[config.mk]
export PLATFORM = ihp-sg13g2
export DESIGN_NAME = cook_sequencer
export DESIGN_NICKNAME = d
export VERILOG_FILES = /design/src/rtl/cook_pkg.sv /design/src/rtl/tick_prescaler.sv /design/src/rtl/cook_sequencer.sv
export SDC_FILE = /design/constraint.sdc
export NUM_CORES = 1
export LEC_CHECK = 0
export CELL_PAD_IN_SITES_DETAIL_PLACEMENT = 1
export CELL_PAD_IN_SITES_GLOBAL_PLACEMENT = 1
export CORE_UTILIZATION = 30
export CTS_CLUSTER_SIZE = 5
export DETAILED_ROUTE_END_ITERATION = 16
export DONT_BUFFER_PORTS = 1
export GPL_ROUTABILITY_DRIVEN = 0
export PLACE_DENSITY = 0.5
export SLEW_MARGIN = 10
export SYNTH_ARGS = -nofsm -noshare
export SYNTH_HDL_FRONTEND = slang
export SYNTH_SLANG_ARGS = --single-unit
[constraint.sdc]
create_clock -name clock -period 1.89 [get_ports clock]
set_input_delay 0.2835 -clock clock [delete_from_list [all_inputs] [get_ports clock]]
set_output_delay 0.2835 -clock clock [all_outputs]
set_load 0.005 [all_outputs]
[src/rtl/cook_pkg.sv]
// Shared types and constants for the microwave cook sequencer.
package cook_pkg;

    // Sequencer state encodings; codes 5-7 are illegal and recover to IDLE.
    typedef enum logic [2:0] {
        ST_IDLE  = 3'd0,
        ST_SET   = 3'd1,
        ST_COOK  = 3'd2,
        ST_PAUSE = 3'd3,
        ST_DONE  = 3'd4
    } state_e;

    typedef logic [3:0] bcd_digit_t;

    // Largest legal seconds-tens digit (the timer's MOD6 stage).
    localparam bcd_digit_t SEC_TENS_MAX  = 4'd5;
    // Keypad codes above this are non-digit keys.
    localparam bcd_digit_t KEY_DIGIT_MAX = 4'd9;

endpackage

[src/rtl/tick_prescaler.sv]
// Free-running divider producing the 1 s tick; supports clear and hold.
module tick_prescaler #(
    parameter int TICK_DIV = 100
) (
    input  logic clock,
    input  logic reset,
    input  logic clr,
    input  logic en,
    output logic tc
);

    localparam int PW = (TICK_DIV > 1) ? $clog2(TICK_DIV) : 1;
    localparam logic [PW-1:0] CNT_MAX = PW'(TICK_DIV - 1);

    logic [PW-1:0] count_q, count_d;

    // Clear wins over count; without en the value is held.
    always_comb begin
        count_d = count_q;
        if (clr) begin
            count_d = '0;
        end else if (en) begin
            count_d = (count_q == CNT_MAX) ? '0 : count_q + 1'b1;
        end
    end

    // Counter register.
    always_ff @(posedge clock or posedge reset) begin
        if (reset) begin
            count_q <= '0;
        end else begin
            count_q <= count_d;
        end
    end

    // High while the counter sits at its terminal value; the user gates it with en.
    assign tc = (count_q == CNT_MAX);

endmodule

[src/rtl/cook_sequencer.sv]
// Microwave top-level sequencer: keypad entry, timer strobes, magnetron gating.
module cook_sequencer
    import cook_pkg::*;
#(
    parameter int TICK_DIV  = 100,
    parameter int DONE_HOLD = 3
) (
    input  logic        clock,
    input  logic        reset,
    input  logic        start,
    input  logic        stop_clear,
    input  logic        door_closed,
    input  logic        key_valid,
    input  logic [3:0]  key_digit,
    input  logic        timer_zero,
    output logic [15:0] entry,
    output logic        timer_loadn,
    output logic        timer_clrn,
    output logic        timer_enable,
    output logic        magnetron,
    output logic        done_flag,
    output logic [2:0]  state
);

    localparam int HW = (DONE_HOLD > 0) ? $clog2(DONE_HOLD + 1) : 1;
    localparam logic [HW-1:0] HOLD_LAST = HW'(DONE_HOLD - 1);

    state_e        state_q, state_d;
    logic [15:0]   entry_q, entry_d;
    logic [HW-1:0] hold_q, hold_d;
    logic          loadn_q, loadn_d;
    logic          clrn_q, clrn_d;
    logic          tmr_en_q, tmr_en_d;
    logic          mag_q, mag_d;
    logic          done_q, done_d;
    logic          pre_clr, pre_en, pre_tc;
    logic          start_ok, key_ok;

    tick_prescaler #(.TICK_DIV(TICK_DIV)) u_prescaler (
        .clock (clock),
        .reset (reset),
        .clr   (pre_clr),
        .en    (pre_en),
        .tc    (pre_tc)
    );

    // A preset is cookable when non-zero with a valid seconds-tens digit.
    assign start_ok = door_closed && (entry_q != 16'h0000) &&
                      (entry_q[7:4] <= SEC_TENS_MAX);
    assign key_ok   = key_valid && (key_digit <= KEY_DIGIT_MAX);

    // Next-state and registered-output logic; priority stop > door > start > key.
    always_comb begin
        state_d  = state_q;
        entry_d  = entry_q;
        hold_d   = hold_q;
        loadn_d  = 1'b1;
        clrn_d   = 1'b1;
        tmr_en_d = 1'b0;
        pre_clr  = 1'b0;
        pre_en   = 1'b0;
        case (state_q)
            ST_IDLE, ST_SET: begin
                if (stop_clear) begin
                    entry_d = 16'h0000;
                    state_d = ST_IDLE;
                    if (state_q == ST_SET) clrn_d = 1'b0;
                end else if (start && (state_q == ST_SET) && start_ok) begin
                    loadn_d = 1'b0;
                    pre_clr = 1'b1;
                    state_d = ST_COOK;
                end else if (key_ok) begin
                    entry_d = {entry_q[11:0], key_digit};
                    state_d = ST_SET;
                end
            end
            ST_COOK: begin
                if (stop_clear || !door_closed) begin
                    state_d = ST_PAUSE;
                end else if (timer_zero && loadn_q) begin
                    // During the load cycle timer_zero still shows the old value.
                    state_d = ST_DONE;
                    pre_clr = 1'b1;
                    hold_d  = '0;
                end else begin
                    pre_en   = 1'b1;
                    tmr_en_d = pre_tc;
                end
            end
            ST_PAUSE: begin
                if (stop_clear) begin
                    entry_d = 16'h0000;
                    clrn_d  = 1'b0;
                    state_d = ST_IDLE;
                end else if (start && door_closed) begin
                    state_d = ST_COOK;
                end
            end
            ST_DONE: begin
                if (stop_clear) begin
                    state_d = ST_IDLE;
                end else begin
                    pre_en = 1'b1;
                    if (pre_tc) begin
                        if (hold_q == HOLD_LAST) begin
                            state_d = ST_IDLE;
                        end else begin
                            hold_d = hold_q + 1'b1;
                        end
                    end
                end
            end
            default: state_d = ST_IDLE;
        endcase
        mag_d  = (state_d == ST_COOK);
        done_d = (state_d == ST_DONE);
    end

    // State and output registers; reset holds the timer cleared.
    always_ff @(posedge clock or posedge reset) begin
        if (reset) begin
            state_q  <= ST_IDLE;
            entry_q  <= 16'h0000;
            hold_q   <= '0;
            loadn_q  <= 1'b1;
            clrn_q   <= 1'b0;
            tmr_en_q <= 1'b0;
            mag_q    <= 1'b0;
            done_q   <= 1'b0;
        end else begin
            state_q  <= state_d;
            entry_q  <= entry_d;
            hold_q   <= hold_d;
            loadn_q  <= loadn_d;
            clrn_q   <= clrn_d;
            tmr_en_q <= tmr_en_d;
            mag_q    <= mag_d;
            done_q   <= done_d;
        end
    end

    assign entry        = entry_q;
    assign timer_loadn  = loadn_q;
    assign timer_clrn   = clrn_q;
    assign timer_enable = tmr_en_q;
    assign magnetron    = mag_q;
    assign done_flag    = done_q;
    assign state        = state_q;

endmodule

==> run summary, run 1 <==
Max-cap violations in this run came to 0. The logs give 1.62 ns for the worst path arrival time and 0 ns for the summed negative setup slack over all endpoints. The critical path runs through a total of 6 cells. Counting every net in the synthesized netlist gives 194. From left edge to right edge, the die measures 135 um. CTS saw 32 sinks.

The cell count of the worst hold path came out at 2. The number of H-tree levels is 3. The area growth from synthesis to layout is 3.96%.

The startpoint identified for the worst hold timing path is key_digit[3]. The run gives 18300 um2 as the area of the die. TritonCTS built the clock tree. The number of warnings printed during yosys synthesis was 1; the clock latency of the later-clocked register in the worst-skew pair was 0.23 ns. The endpoint of the most critical register-to-register path is entry[0]$_DFFE_PP0P_.

For the total count of hold-check failures in the final report, the log shows 0. Sorting the synthesized cells by area gives the leading types as sg13g2_dfrbpq_1 (52%), sg13g2_o21ai_1 (13%), sg13g2_inv_1 (4.1%), sg13g2_nor4_2 (2.9%), sg13g2_a21oi_1 (2.7%). The net count of the finished layout is 212. Walking the worst path, the cells encountered are nand4_1, nor4_2, buf_1, buf_1, o21ai_1, o21ai_1. The tools report the startpoint type of the worst setup path as a register. Based on the critical path, the design can be clocked at up to 0.654 GHz. The critical path is of the register to register type. Worst hold endpoint: entry[3]$_DFFE_PP0P_. The run gives 199 as the filler-free cell count of the finished design. Across all hold checks on the routed design, the worst slack comes to 0.174 ns. Together, buffers and inverters on the worst path number 2. The logs give 2 for the buffer levels on the longest clock path and 2260 uV for the largest voltage drop on the vdd net.

At the worst endpoint, the required time is 1.98 ns. The post-route netlist has 9.55% of its cells at a drive strength greater than 1. After floorplanning, the core was divided into 26 placement rows.

For this run, the slowest stage of the critical path takes 0.30 ns. The via count of the first global-routing pass is 1489, and the vertical die dimension is 135 um. The clock transition at the registers of the reported paths was 0.04 ns; the count of endpoints failing setup in the final report was 0. After detailed routing, the wire length on Metal2 is 3510 um. Count of buffers added by post-CTS timing repair for setup: 0. For the hold-fix buffer count after cts, the log shows 0. DRC violations left: 0. Entering global routing, the biggest net connects 9 pins. The average detailed-routed wire length per instance was 31.9 um; the area of all placed cells without fillers was 3140 um2. Using the TritonRoute via totals, the vias-per-cell ratio works out to 6.78.

Input and output buffers added on the ports amount to 0. Detailed routing inserted a total of 1350 vias. The logs give 3010 um2 for the instance area at placement and 30.8% for the initial core utilization. The number of resized instances in the post-cts repair step was 0; the setup slack of the most critical reg-to-reg path was 0.36 ns.

The clock root buffer master was sg13g2_buf_4. Power spread over the standard cell area amounts to 477 nW/um2. Clock skew on the completed layout was measured at 0.00379 ns.

The count of unique library cells instantiated by Yosys was 31. In this run the worst path has a maximum fanout of 8. The final critical path time including I/O delays and setup was 1.53 ns; the remaining max-slew budget at the tightest pin was 86.7%.

The synthesized design spends more area on one cell type than any other, namely sg13g2_dfrbpq_1. The number of max-slew violations in the final report is 0, and the mean area per synthesized cell is 16.5 um2. The flow ran to the end, and the final reports show no timing, DRC or antenna violations. For the overall fraction of global-route tracks in use, the log shows 5.27%. The total length of routed Metal4 wires came out at 54 um. The tools report the cell total after placement as 190. Setup repair after global routing left no endpoint under its margin.

For this run, the detailed router's first-pass iteration total came to 4. The type of the most critical hold path is input port to register. The tools report the total Metal3 wirelength after detailed routing as 2780 um.

The post-route fraction of the period consumed by the critical path is 80.9%. For the well-tap cell count, the log shows 0. The worst-case reg-to-reg path depth is 6. In this run, synthesis produced a sequential element count of 32.

The number of placed I/O pins was 35. The run gives 0 as the number of antenna violations at the first check in global routing. The slew at the pin with the worst max-slew slack was 0.334 ns. The synthesized design devotes to its leading area cell type 51.9% of total area. Counting every instance in the synthesized netlist gives 183. The tools report the post-detailed-placement half-perimeter wirelength as 4910 um. The run gives 0.408 uW as the cell leakage power. For this run the aggregate overflow at the end of global routing stands at 0. The core region is 9810 um2. The first-iteration detailed-routing DRC count is 90. Worst reg2reg path startpoint: state[0]$_DFF_PP0_. After layout, the design draws a total of 1500 uW. The tools report the max-fanout violation count as 0. The logs give 0 for the diode insertion count for antenna repair and 10100 um for the wire length of the first global-routing pass. After detailed routing, the total wire length is 6340 um. In this run the cell area of the synthesized design comes to 3020 um2. STA classifies the critical path endpoint as a register. Among all stages on the critical path, the largest delay is contributed by sg13g2_nor4_2.

In this run the remaining antenna-violating nets after routing total 0. Sequential cells were found to cover 51.9% of the synthesized design area. The number of CTS-inserted buffers is 9. The family with the most delay on the worst path was simple AND/OR/NAND/NOR gates.
==> synthesized netlist by cell type <==
cell	n
sg13g2_buf_4	3
sg13g2_buf_1	2
sg13g2_a22oi_1	2
sg13g2_nor4_2	4
sg13g2_nor3_1	6
sg13g2_dfrbpq_1	32
sg13g2_and4_1	3
sg13g2_or2_1	2
sg13g2_nand2b_2	1
sg13g2_nand2b_1	5
sg13g2_or3_1	1
sg13g2_o21ai_1	43
sg13g2_nor3_2	1
sg13g2_nor2_2	2
sg13g2_nor2_1	5
sg13g2_nand3_1	2
sg13g2_and3_1	1
sg13g2_buf_2	1
sg13g2_nand3b_1	1
sg13g2_inv_1	23
sg13g2_nor2b_1	9
sg13g2_a21oi_2	1
sg13g2_mux2_1	1
sg13g2_buf_16	1
sg13g2_nand2_1	8
sg13g2_xnor2_1	3
sg13g2_nor4_1	1
sg13g2_and2_1	4
sg13g2_a21oi_1	9
sg13g2_nand4_1	5
sg13g2_nor2b_2	1
==> layout make-up <==
| class | instances | area [um2] |
|---|---|---|
| Sequential cell | 32 | 1570 |
| Clock buffer | 9 | 131 |
| Timing Repair Buffer | 14 | 102 |
| Multi-Input combinational cell | 121 | 1220 |
| Inverter | 23 | 125 |
| Fill cell | 721 | 6670 |
==> worst register-to-register path, delay by kind of cell (launching register included) <==
family	cells	stage delay [ns]
flip-flops	1	0.28
AO/OA/AOI/OAI	2	0.18
AND/OR/NAND/NOR	2	0.50
buffers and inverters	2	0.43
==> sequential cells by signal, summed over array words and instances, names as in the netlist <==
register             cells
entry                   16
u_prescaler.count_q      7
hold_q                   2
state                    2
done_flag                1
magnetron                1
timer_clrn               1
timer_enable             1
timer_loadn              1
==> how the worst max path moves through the flow <==
| stage | from | endpoint | slack [ns] |
|---|---|---|---|
| after floorplan | reset | done_flag$_DFF_PP0_ | 0.84 |
| after detailed placement | state[0]$_DFF_PP0_ | entry[1]$_DFFE_PP0P_ | 0.39 |
| final | state[0]$_DFF_PP0_ | entry[0]$_DFFE_PP0P_ | 0.36 |
| after global routing | state[0]$_DFF_PP0_ | entry[5]$_DFFE_PP0P_ | 0.20 |
| after CTS | state[0]$_DFF_PP0_ | entry[1]$_DFFE_PP0P_ | 0.37 |
| after global placement | state[0]$_DFF_PP0_ | entry[0]$_DFFE_PP0P_ | 0.41 |
==> cell families (layout without fill, tap and decap cells) <==
group	count (synthesis)	in the layout	share of synthesized area [%]
compound gates	55	55	16.8
flops	32	32	51.9
mux	1	1	0.600
xor+xnor	3	3	1.44
buf+inv	30	46	7.86
simple gates	62	62	21.4
==> report_power, final <==
part           internal (uW)  switching, uW  total [uW]
logic                   55.4           79.1         134
registers                986           46.4        1030
clock network            174            157         331
==> metrics by stage <==
| stage | setup WS [ns] | utilization (%) |
|---|---|---|
| 2_1_floorplan | 0.841 | - |
| 3_3_place_gp | 0.413 | 30.7 |
| 3_5_place_dp | 0.390 | 30.7 |
| 4_1_cts | 0.370 | 32.0 |
| 5_1_grt | 0.201 | 32.0 |
| 6_report | 0.361 | 32.0 |
==> layer usage <==
metal	share of wire (%)	track usage, %	vias up
Metal1	-	-	689
Metal2	55	13.8	651
Metal3	44	7.95	10
Metal4	0.85	0	0
Metal5	0	0	-
==> cell usage in the layout (no fill, tap or decap), drive strengths merged, types with 4 or more instances in the layout <==
master / synthesis / final
nor3: 7 / 7
dfrbpq: 32 / 32
a21oi: 10 / 10
nand2b: 6 / 6
o21ai: 43 / 43
inv: 23 / 23
nand4: 5 / 5
and2: 4 / 4
nor2b: 10 / 10
buf: 7 / 23
nor4: 5 / 5
nor2: 7 / 7
nand2: 8 / 8
Power figures use the tool's default switching activity.
==> run 2, diff against run 1 <==
ABC_AREA = 1   (was not set)
clock period = 1.5 ns   (was 1.89 ns; I/O delays follow)
==> run 2 against run 1 <==
  * Combinational power increased to 4.7 times the previous value
  * Design area rose by 12%
  * Total power grew 77%
  * Clock power rose by 28%
  * Synthesized cell count increased by 23%
  * Sequential share of layout area fell by 5.4 points
  * Flip-flop and latch count stayed put
  * Die area up 8.0%
  * Maximum frequency grew 23%
==> run summary, run 2 <==
The number of sinks on the clock net was 32 (unchanged). The slew at the pin with the worst max-slew slack is 0.227 ns (-0.107 ns), and the clock latency of the later-clocked register in the worst-skew pair is 0.23 ns (about the same). The initial core utilization is 31.2% (+0.43 points). The detailed-route vias per instance came out at 6.13 (-9.6%). The biggest area consumer among synthesized cells is sg13g2_dfrbpq_1. In this run the critical register-to-register path is captured at entry[14]$_DFFE_PP0P_. The max-fanout violation count is 0 (unchanged). The worst-case reg-to-reg path depth came out at 7 (+1). The power per cell area works out to 754 nW/um2 (+58%). The worst path arrival time was 1.35 ns (-0.27 ns); the post-route total power was 2660 uW (+77%). Area of the core: 10700 um2 (+9.3%). For the wire length of the first global-routing pass, the log shows 11300 um (+13%). The count of buffers added by post-CTS timing repair for setup was 0 (unchanged); the share of synthesized area spent on multiplexers was 0% (-0.60 points). The run gives 19800 um2 (+8.0%) as the area of the die. In the synthesized netlist the dominant register cell turns out to be sg13g2_dfrbpq_1.

The number of antenna violations at the first check in global routing is 0 (unchanged). The tools report the setup slack of the most critical reg-to-reg path as 0.26 ns (-0.10 ns). The DRC violations left came out at 0 (unchanged). The total vias in the final route was 1521 (+13%). For the total count of hold-check failures in the final report, the log shows 0 (unchanged).

The tools report the number of H-tree levels as 3 (unchanged). Worst slack after detailed placement: 0.251 ns (-0.139 ns). Worst reg2reg path startpoint: state[0]$_DFF_PP0_. The required time of the critical path is 1.61 ns (-0.37 ns), and the final critical path time including I/O delays and setup is 1.24 ns (-0.289 ns). The logs give 0.440 uW (+7.7%) for the cell leakage power and 27 (+3.8%) for the number of placement rows. Number of placed I/O pins: 35 (unchanged). The post-synthesis share of cell area spent on xor and xnor gates was 2.60% (+1.2 points). The part of the Yosys area used for sequential elements came out at 46.8% (-5.1 points).

Compared with the post-synthesis result, the final layout area differs by 5.20%. The proportion of layout cells with a drive suffix above 1 was 18.1% (+8.6 points). The buffer levels on the longest clock path came out at 2 (unchanged). The well-tap cell count is 0 (unchanged). The post-route fraction of the period consumed by the critical path was 82.6% (+1.7 points). The cell count of the worst hold path came out at 1 (-1).

The fill cell total of the finished layout was 795 (+10%); the maximum number of pins on one net before global-route repair was 9 (unchanged). The layout net count came out at 261 (+23%). The run gives 0 (unchanged) as the count of endpoints failing setup in the final report. The compound-cell area share of the yosys netlist came out at 3.84% (-13 points). Mean area per synthesized cell: 14.8 um2 (-10%). The run gives 1 (unchanged) as the number of warnings printed during yosys synthesis. The number of maximum-capacitance violations is 0 (unchanged). By area, the combinational part of the netlist is dominated by simple AND/OR/NAND/NOR gates.

The worst setup path is launched from a register. The run finished with clean final reports. Setup repair after global routing left no endpoint under its margin. The number of nets still failing antenna checks after routing was 0 (unchanged). The tools report the aggregate routed wire length as 6960 um (+9.8%). STA classifies the critical path endpoint as a register.

For the post-detailed-placement half-perimeter wirelength, the log shows 5490 um (+12%). The combinational share of power came out at 23.5% (+14 points). The tools report the switching power total as 749 uW (+160%). Simple-gate share of the synthesized area: 39.8% (+18 points). The library cell used most frequently in the layout, excluding fill and tap cells, is sg13g2_nand2_1. The library cells used most frequently in the layout, excluding fill and tap cells, are sg13g2_nand2_1 (37), sg13g2_dfrbpq_1 (32), sg13g2_nor2_1 (27).

The worst hold path terminates at timer_clrn$_DFF_PP0_. For the worst clock skew, the log shows 0.00451 ns (+0.000727 ns). The number of search-and-repair iterations in the first detailed-routing pass is 4 (unchanged), and the switching portion of total power is 28.2% (+9.3 points). The largest voltage drop on the vdd net is 13500 uV (+500%).

The overall fraction of global-route tracks in use came out at 5.36% (+0.094 points). Sorting the synthesized cells by how often they occur yields sg13g2_nand2_1 (37), sg13g2_dfrbpq_1 (32), sg13g2_nor2_1 (27). The maximum fanout along the worst path is 8 (unchanged), and the remaining max-slew budget at the tightest pin is 90.9% (+4.3 points). The tools report the startpoint of the most critical hold path as stop_clear.

The run gives 60.5% (-8.4 points) as the sequential group share of total power. The tools report the worst path setup slack after routing as 0.260 ns (-0.101 ns). The average detailed-routed wire length per instance is 28.1 um (-12%), and the net count after synthesis is 237 (+22%).

Footprint of the multi-input gates: 1550 um2 (+27%). The type of the most critical hold path was input port to register. The logs give 0 ns (unchanged) for the summed negative setup slack over all endpoints and 0 (unchanged) for the hold-fix buffer count after cts. For the synthesized netlist cell count, the log shows 226 (+23%).

The share of the synthesized area in the top cell type came out at 46.8% (-5.1 points). The number of buffers inserted by port buffering was 0 (unchanged); the number of resized instances in the post-cts repair step was 0 (unchanged). Ranked by total cell area, the synthesized netlist is headed by sg13g2_dfrbpq_1 (47%), sg13g2_nand2_2 (8.1%), sg13g2_nand2_1 (8.0%), sg13g2_nand4_1 (7.1%), sg13g2_nor2_1 (5.8%).

The logs give 9 (unchanged) for the number of CTS-inserted buffers and 3350 um2 (+11%) for the synthesized area. The clock transition at the registers of the reported paths works out to 0.04 ns (about the same). The total of flip-flops plus latches after synthesis is 32 (unchanged).

TritonCTS built the clock tree. Via count of the first global-routing pass: 1701 (+14%). The number of max-slew violations in the final report came out at 0 (unchanged). The run gives 0 (unchanged) as the final global-route overflow total. The highest clock rate was 0.807 GHz (+23%); the combined flip-flop and latch cell area was 1570 um2 (unchanged). The cell with the most instances after synthesis was sg13g2_nand2_1. Clock root buffer master: sg13g2_buf_4.

The smallest hold slack is 0.0855 ns (-0.0887 ns). The vertical die dimension works out to 141 um (+3.9%). Internal power: 1910 uW (+57%).

The worst setup path is of the register to register kind. The tools report the first-iteration detailed-routing DRC count as 92 (+2.2%). Part of the power in the clock network: 16.0% (-6.1 points). The flip-flop count of the largest register, all copies and words added was 16 (unchanged). The count of unique library cells instantiated by Yosys is 28 (-9.7%), and the horizontal extent of the die is 141 um (+3.9%).

The diode insertion count for antenna repair came out at 0 (unchanged).
run 2: cell types whose count changed after synthesis, sizes merged, moves of 4 or more:
cell,before,now
nand2,8,62
nor2b,10,15
nand4,5,22
nor4,5,0
nand3,2,8
o21ai,43,7
nor2,7,30
inv,23,19
a21oi,10,4
run 2: final cells by class:
cell class / instances / share of cell area (%)
Timing Repair Buffer: 22 / 4.73
Multi-Input combinational cell: 166 / 44.0
Clock buffer: 9 / 3.71
Sequential cell: 32 / 44.5
Inverter: 19 / 3.14
run 2: cells by family after synthesis:
group	count (synthesis)
and+or+nand+nor	147
DFF	32
AOI/OAI and AO/OA	13
buffers and inverters	28
xor gates and xnor gates	6
run 2: power by group through the flow:
stage	sequential, uW	combinational [uW]	clock (uW)
final	1610	625	424
after global routing	1650	717	482
after CTS	1620	636	444
after detailed placement	1640	629	0
after global placement	1630	641	0
after floorplan	1570	554	0
run 2: layer usage:
layer | routed length, um | GRT usage, % | vias to the layer above
Metal2 | 3360 | 12.7 | 696
Metal4 | 44 | 0 | 0
Metal3 | 3550 | 9.12 | 13
Metal5 | 0 | 0 | -
Metal1 | - | - | 812
run 2: how the worst max path moves through the flow:
stage / startpoint / to / cells after the start
4_1_cts: done_flag$_DFF_PP0_ / entry[14]$_DFFE_PP0P_ / 8
6_report: state[0]$_DFF_PP0_ / entry[14]$_DFFE_PP0P_ / 7
2_1_floorplan: done_flag$_DFF_PP0_ / entry[7]$_DFFE_PP0P_ / 10
3_3_place_gp: done_flag$_DFF_PP0_ / entry[2]$_DFFE_PP0P_ / 8
3_5_place_dp: state[0]$_DFF_PP0_ / entry[14]$_DFFE_PP0P_ / 7
5_1_grt: state[1]$_DFF_PP0_ / u_prescaler.count_q[6]$_DFFE_PP0P_ / 8
run 2: critical path: stages, from the launching register on:
cell and delay [ns]:
sg13g2_dfrbpq_1 0.28, sg13g2_nand3_1 0.13, sg13g2_nor2_1 0.10, sg13g2_nand3_1 0.16
sg13g2_nand3_1 0.10, sg13g2_buf_1 0.21, sg13g2_nand2_1 0.09, sg13g2_nand2_1 0.04
run 2: per-stage QoR:
stage	utilization, %	instance area, um2	instances
finish	32.9	3530	248
global route	32.9	3530	248
CTS	32.9	3530	248
detailed placement	31.6	3390	239
global placement	31.6	3390	239
floorplan	-	3350	226
==> run 3, diff against run 2 <==
ABC_AREA = 0   (was 1)
PLACE_DENSITY = 0.52   (was 0.5)
clock period = 1.1 ns   (was 1.5 ns; I/O delays follow)
==> run 3 against run 2 <==
  * The flow now finishes with violations (setup timing)
  * Final cell count shrank 1.2%
  * Clock skew grew 0.00052 ns
  * Critical path depth shrank 1
  * Sequential share of layout area shrank 0.54 points
  * Via count grew 0.79%
  * Utilization grew 4.0 points
  * Combinational power shrank 41%
  * First-iteration DRC count grew 17%
  * Clock power grew 34%
  * Total power grew 0.87%
  * Highest routed layer unchanged
  * Critical path type unchanged
  * Hold slack lost 0.040 ns
  * Flip-flop and latch count is the same
==> run summary, run 3 (synthesis results as in run 1) <==
The largest individual stage delay along the critical path comes from the cell sg13g2_and4_1. The buffer levels on the longest clock path is 2 (unchanged). Maximum single-stage delay on the critical path: 0.20 ns (-0.08 ns). The most common cell after layout, fill and taps aside is sg13g2_buf_1.

DRC violations left: 0 (unchanged). The aggregate routed wire length is 7040 um (+1.2%). The number of H-tree levels is 3 (unchanged), and the slew at the pin with the worst max-slew slack is 0.240 ns (+0.0130 ns).

For the cell leakage power, the log shows 0.381 uW (-13%). The run finished, with violations left. The post-detailed-placement half-perimeter wirelength was 5500 um (+0.21%). For the number of maximum-capacitance violations, the log shows 0 (unchanged).

Tracing the worst setup path back leads to its startpoint at entry[2]$_DFFE_PP0P_. The flip-flop count of the largest register, all copies and words added was 16 (unchanged); the number of search-and-repair iterations in the first detailed-routing pass was 4 (unchanged). The filler-free cell count of the finished design came out at 245 (-1.2%). The critical path goes through nor4_2, and4_1, nor4_2, nand3b_1, buf_4, o21ai_1. Required time of the critical path: 1.19 ns (-0.42 ns).

The run gives 0 (unchanged) as the number of nets still failing antenna checks after routing. The logs give 0 (unchanged) for the max-fanout violation count and 720 (-9.4%) for the fill cell total of the finished layout. The number of placement rows is 26 (-3.7%), and the worst-case reg-to-reg path depth is 6 (-1). The remaining max-slew budget at the tightest pin came out at 90.4% (-0.52 points).

The startpoint type of the worst setup path was a register. The combined flip-flop and latch cell area was 1590 um2 (+1.4%). The number of antenna violations at the first check in global routing was 0 (unchanged); the clock latency of the later-clocked register in the worst-skew pair was 0.22 ns (about the same). The setup slack of the most critical reg-to-reg path was -0.08 ns (-0.34 ns); the horizontal extent of the die was 135 um (-3.8%). The via count of the first global-routing pass was 1608 (-5.5%).

Setup repair after global routing could not meet its margin everywhere. For the final global-route overflow total, the log shows 0 (unchanged). The tightest min-delay check is of the input port to register type. The total buffers and inverters traversed by the critical path works out to 1 (unchanged). The detailed-route vias per instance is 6.26 (+2.0%), and the worst path arrival time is 1.27 ns (-0.08 ns).

The vertical die dimension was 135 um (-3.8%); the maximum number of pins on one net before global-route repair was 9 (unchanged). The tools report the final core area utilization as 36.9% (+4.0 points). The logs give 1270 um2 (-18%) for the footprint of the multi-input gates and 30.8% (-0.43 points) for the initial core utilization.

The overall fraction of global-route tracks in use was 5.48% (+0.11 points); the total vias in the final route was 1533 (+0.79%). The largest voltage drop on the vdd net is 4140 uV (-69%). Broken down by cell family, the worst path's largest delay share belongs to simple AND/OR/NAND/NOR gates.

The logs give 258 (-1.1%) for the layout net count and 10700 um (-5.9%) for the wire length of the first global-routing pass. The run gives -0.0771 ns (-0.337 ns) as the worst path setup slack after routing. The cell total after placement was 229 (-4.2%); the area of the core was 9810 um2 (-8.5%). The post-route fraction of the period consumed by the critical path works out to 107% (+24 points). The final reports fail on setup timing. For the worst clock skew, the log shows 0.00503 ns (+0.000520 ns).

The tools report the total count of hold-check failures in the final report as 0 (unchanged). The endpoint of the most critical register-to-register path is entry[12]$_DFFE_PP0P_. The final critical path time including I/O delays and setup is 1.18 ns (-0.0626 ns). Following the worst setup path forward leads to its endpoint at entry[12]$_DFFE_PP0P_.

Counting stages on the worst path, the most repeated cell is sg13g2_nor4_2. Clock tree synthesis selected as its root buffer the cell sg13g2_buf_4. Number of sinks on the clock net: 32 (unchanged). The number of buffers inserted by port buffering was 0 (unchanged); the post-route total power was 2680 uW (+0.87%). The worst setup path is captured at a register. The tools report the first-iteration detailed-routing DRC count as 108 (+17%). Count of endpoints failing setup in the final report: 24 (+24).

For the number of max-slew violations in the final report, the log shows 0 (unchanged). The maximum fanout along the worst path is 8 (unchanged), and the area of the die is 18300 um2 (-7.4%). The hold-fix buffer count after cts was 0 (unchanged); the highest clock rate was 0.850 GHz (+5.3%). Compared with the post-synthesis result, the final layout area differs by 19.7%.

The clock transition at the registers of the reported paths was 0.04 ns (about the same); the number of CTS-inserted buffers was 9 (unchanged). In this run the critical register-to-register path is launched from entry[2]$_DFFE_PP0P_. The area of all placed cells without fillers is 3620 um2 (+2.6%), and the power per cell area is 741 nW/um2 (-1.7%). The instance area at placement came out at 3330 um2 (-2.0%).

The average detailed-routed wire length per instance is 28.7 um (+2.4%). The number of stages on the worst setup path is 6 (-1). The library cells used most frequently in the layout, excluding fill and tap cells, are sg13g2_buf_1 (49), sg13g2_o21ai_1 (43), sg13g2_inv_1 (23). The run gives 0 (unchanged) as the diode insertion count for antenna repair. The proportion of layout cells with a drive suffix above 1 was 20.8% (+2.7 points).

Number of placed I/O pins: 35 (unchanged). Well-tap cell count: 0 (unchanged). The kind of critical path was register to register. TritonCTS built the clock tree.
[run 3: cell count changes in the layout (fill, tap and decap cells not counted), sizes merged, moves of 3 or more]
cell,previous run,this run
nand2,62,8
buf,31,69
o21ai,7,43
nor2,30,7
nand4,22,5
a21oi,4,10
nand3,8,2
nor2b,15,10
nor4,0,5
inv,19,23
and2,1,4
and4,0,3
nand2b,3,6
xor2,3,0
[run 3: metrics by stage]
step                setup WS [ns]  TNS (ns)  hold slack (ns)
floorplan                  0.0508         0            0.275
global placement          -0.0516    -0.635            0.283
detailed placement        -0.0819     -1.02            0.281
CTS                       -0.0789    -0.905           0.0403
global route               -0.148     -3.02           0.0257
finish                    -0.0771     -1.04           0.0452
[run 3: worst min-delay path by stage]
stage                             from                    to  cells past startpoint
after floorplan           key_digit[3]  entry[3]$_DFFE_PP0P_                      2
after global routing      key_digit[1]  entry[1]$_DFFE_PP0P_                      2
final                     key_digit[1]  entry[1]$_DFFE_PP0P_                      2
after CTS                 key_digit[1]  entry[1]$_DFFE_PP0P_                      2
after global placement    key_digit[2]  entry[2]$_DFFE_PP0P_                      2
after detailed placement  key_digit[1]  entry[1]$_DFFE_PP0P_                      2
[run 3: final cells by class]
type / count / share of cell area, %
timing repair buffer: 60 / 14.0
clock buffer: 9 / 3.61
multi-input combinational: 121 / 35.0
inverter: 23 / 3.46
sequential: 32 / 43.9
[run 3: timing repair]
| action | 4_1_cts | 5_1_grt |
|---|---|---|
| pin swaps | 9 | 9 |
| setup buffers | 1 | 6 |
| setup endpoints to repair | 24 | 26 |
| resized for setup | 6 | 19 |
| hold endpoints to repair | 0 | 0 |
[run 3: metal layers]
metal	vias to the layer above	global-route usage, %	routed length [um]
Metal5	-	0	0
Metal1	779	-	-
Metal3	19	8.31	2950
Metal2	735	14.3	4020
Metal4	0	0	77
[run 3: worst reg2reg max path, delay by kind of cell, from the launching register on]
family,cells,stage delay [ns]
DFF,1,0.19
and+or+nand+nor,4,0.60
AOI/OAI and AO/OA,1,0.10
buffers and inverters,1,0.15
[run 3: report_power, final]
group	total, uW	internal [uW]	switching (uW)
sequential	1750	1700	45.6
combinational	366	155	212
clock	567	298	268
total	2680	2160	525
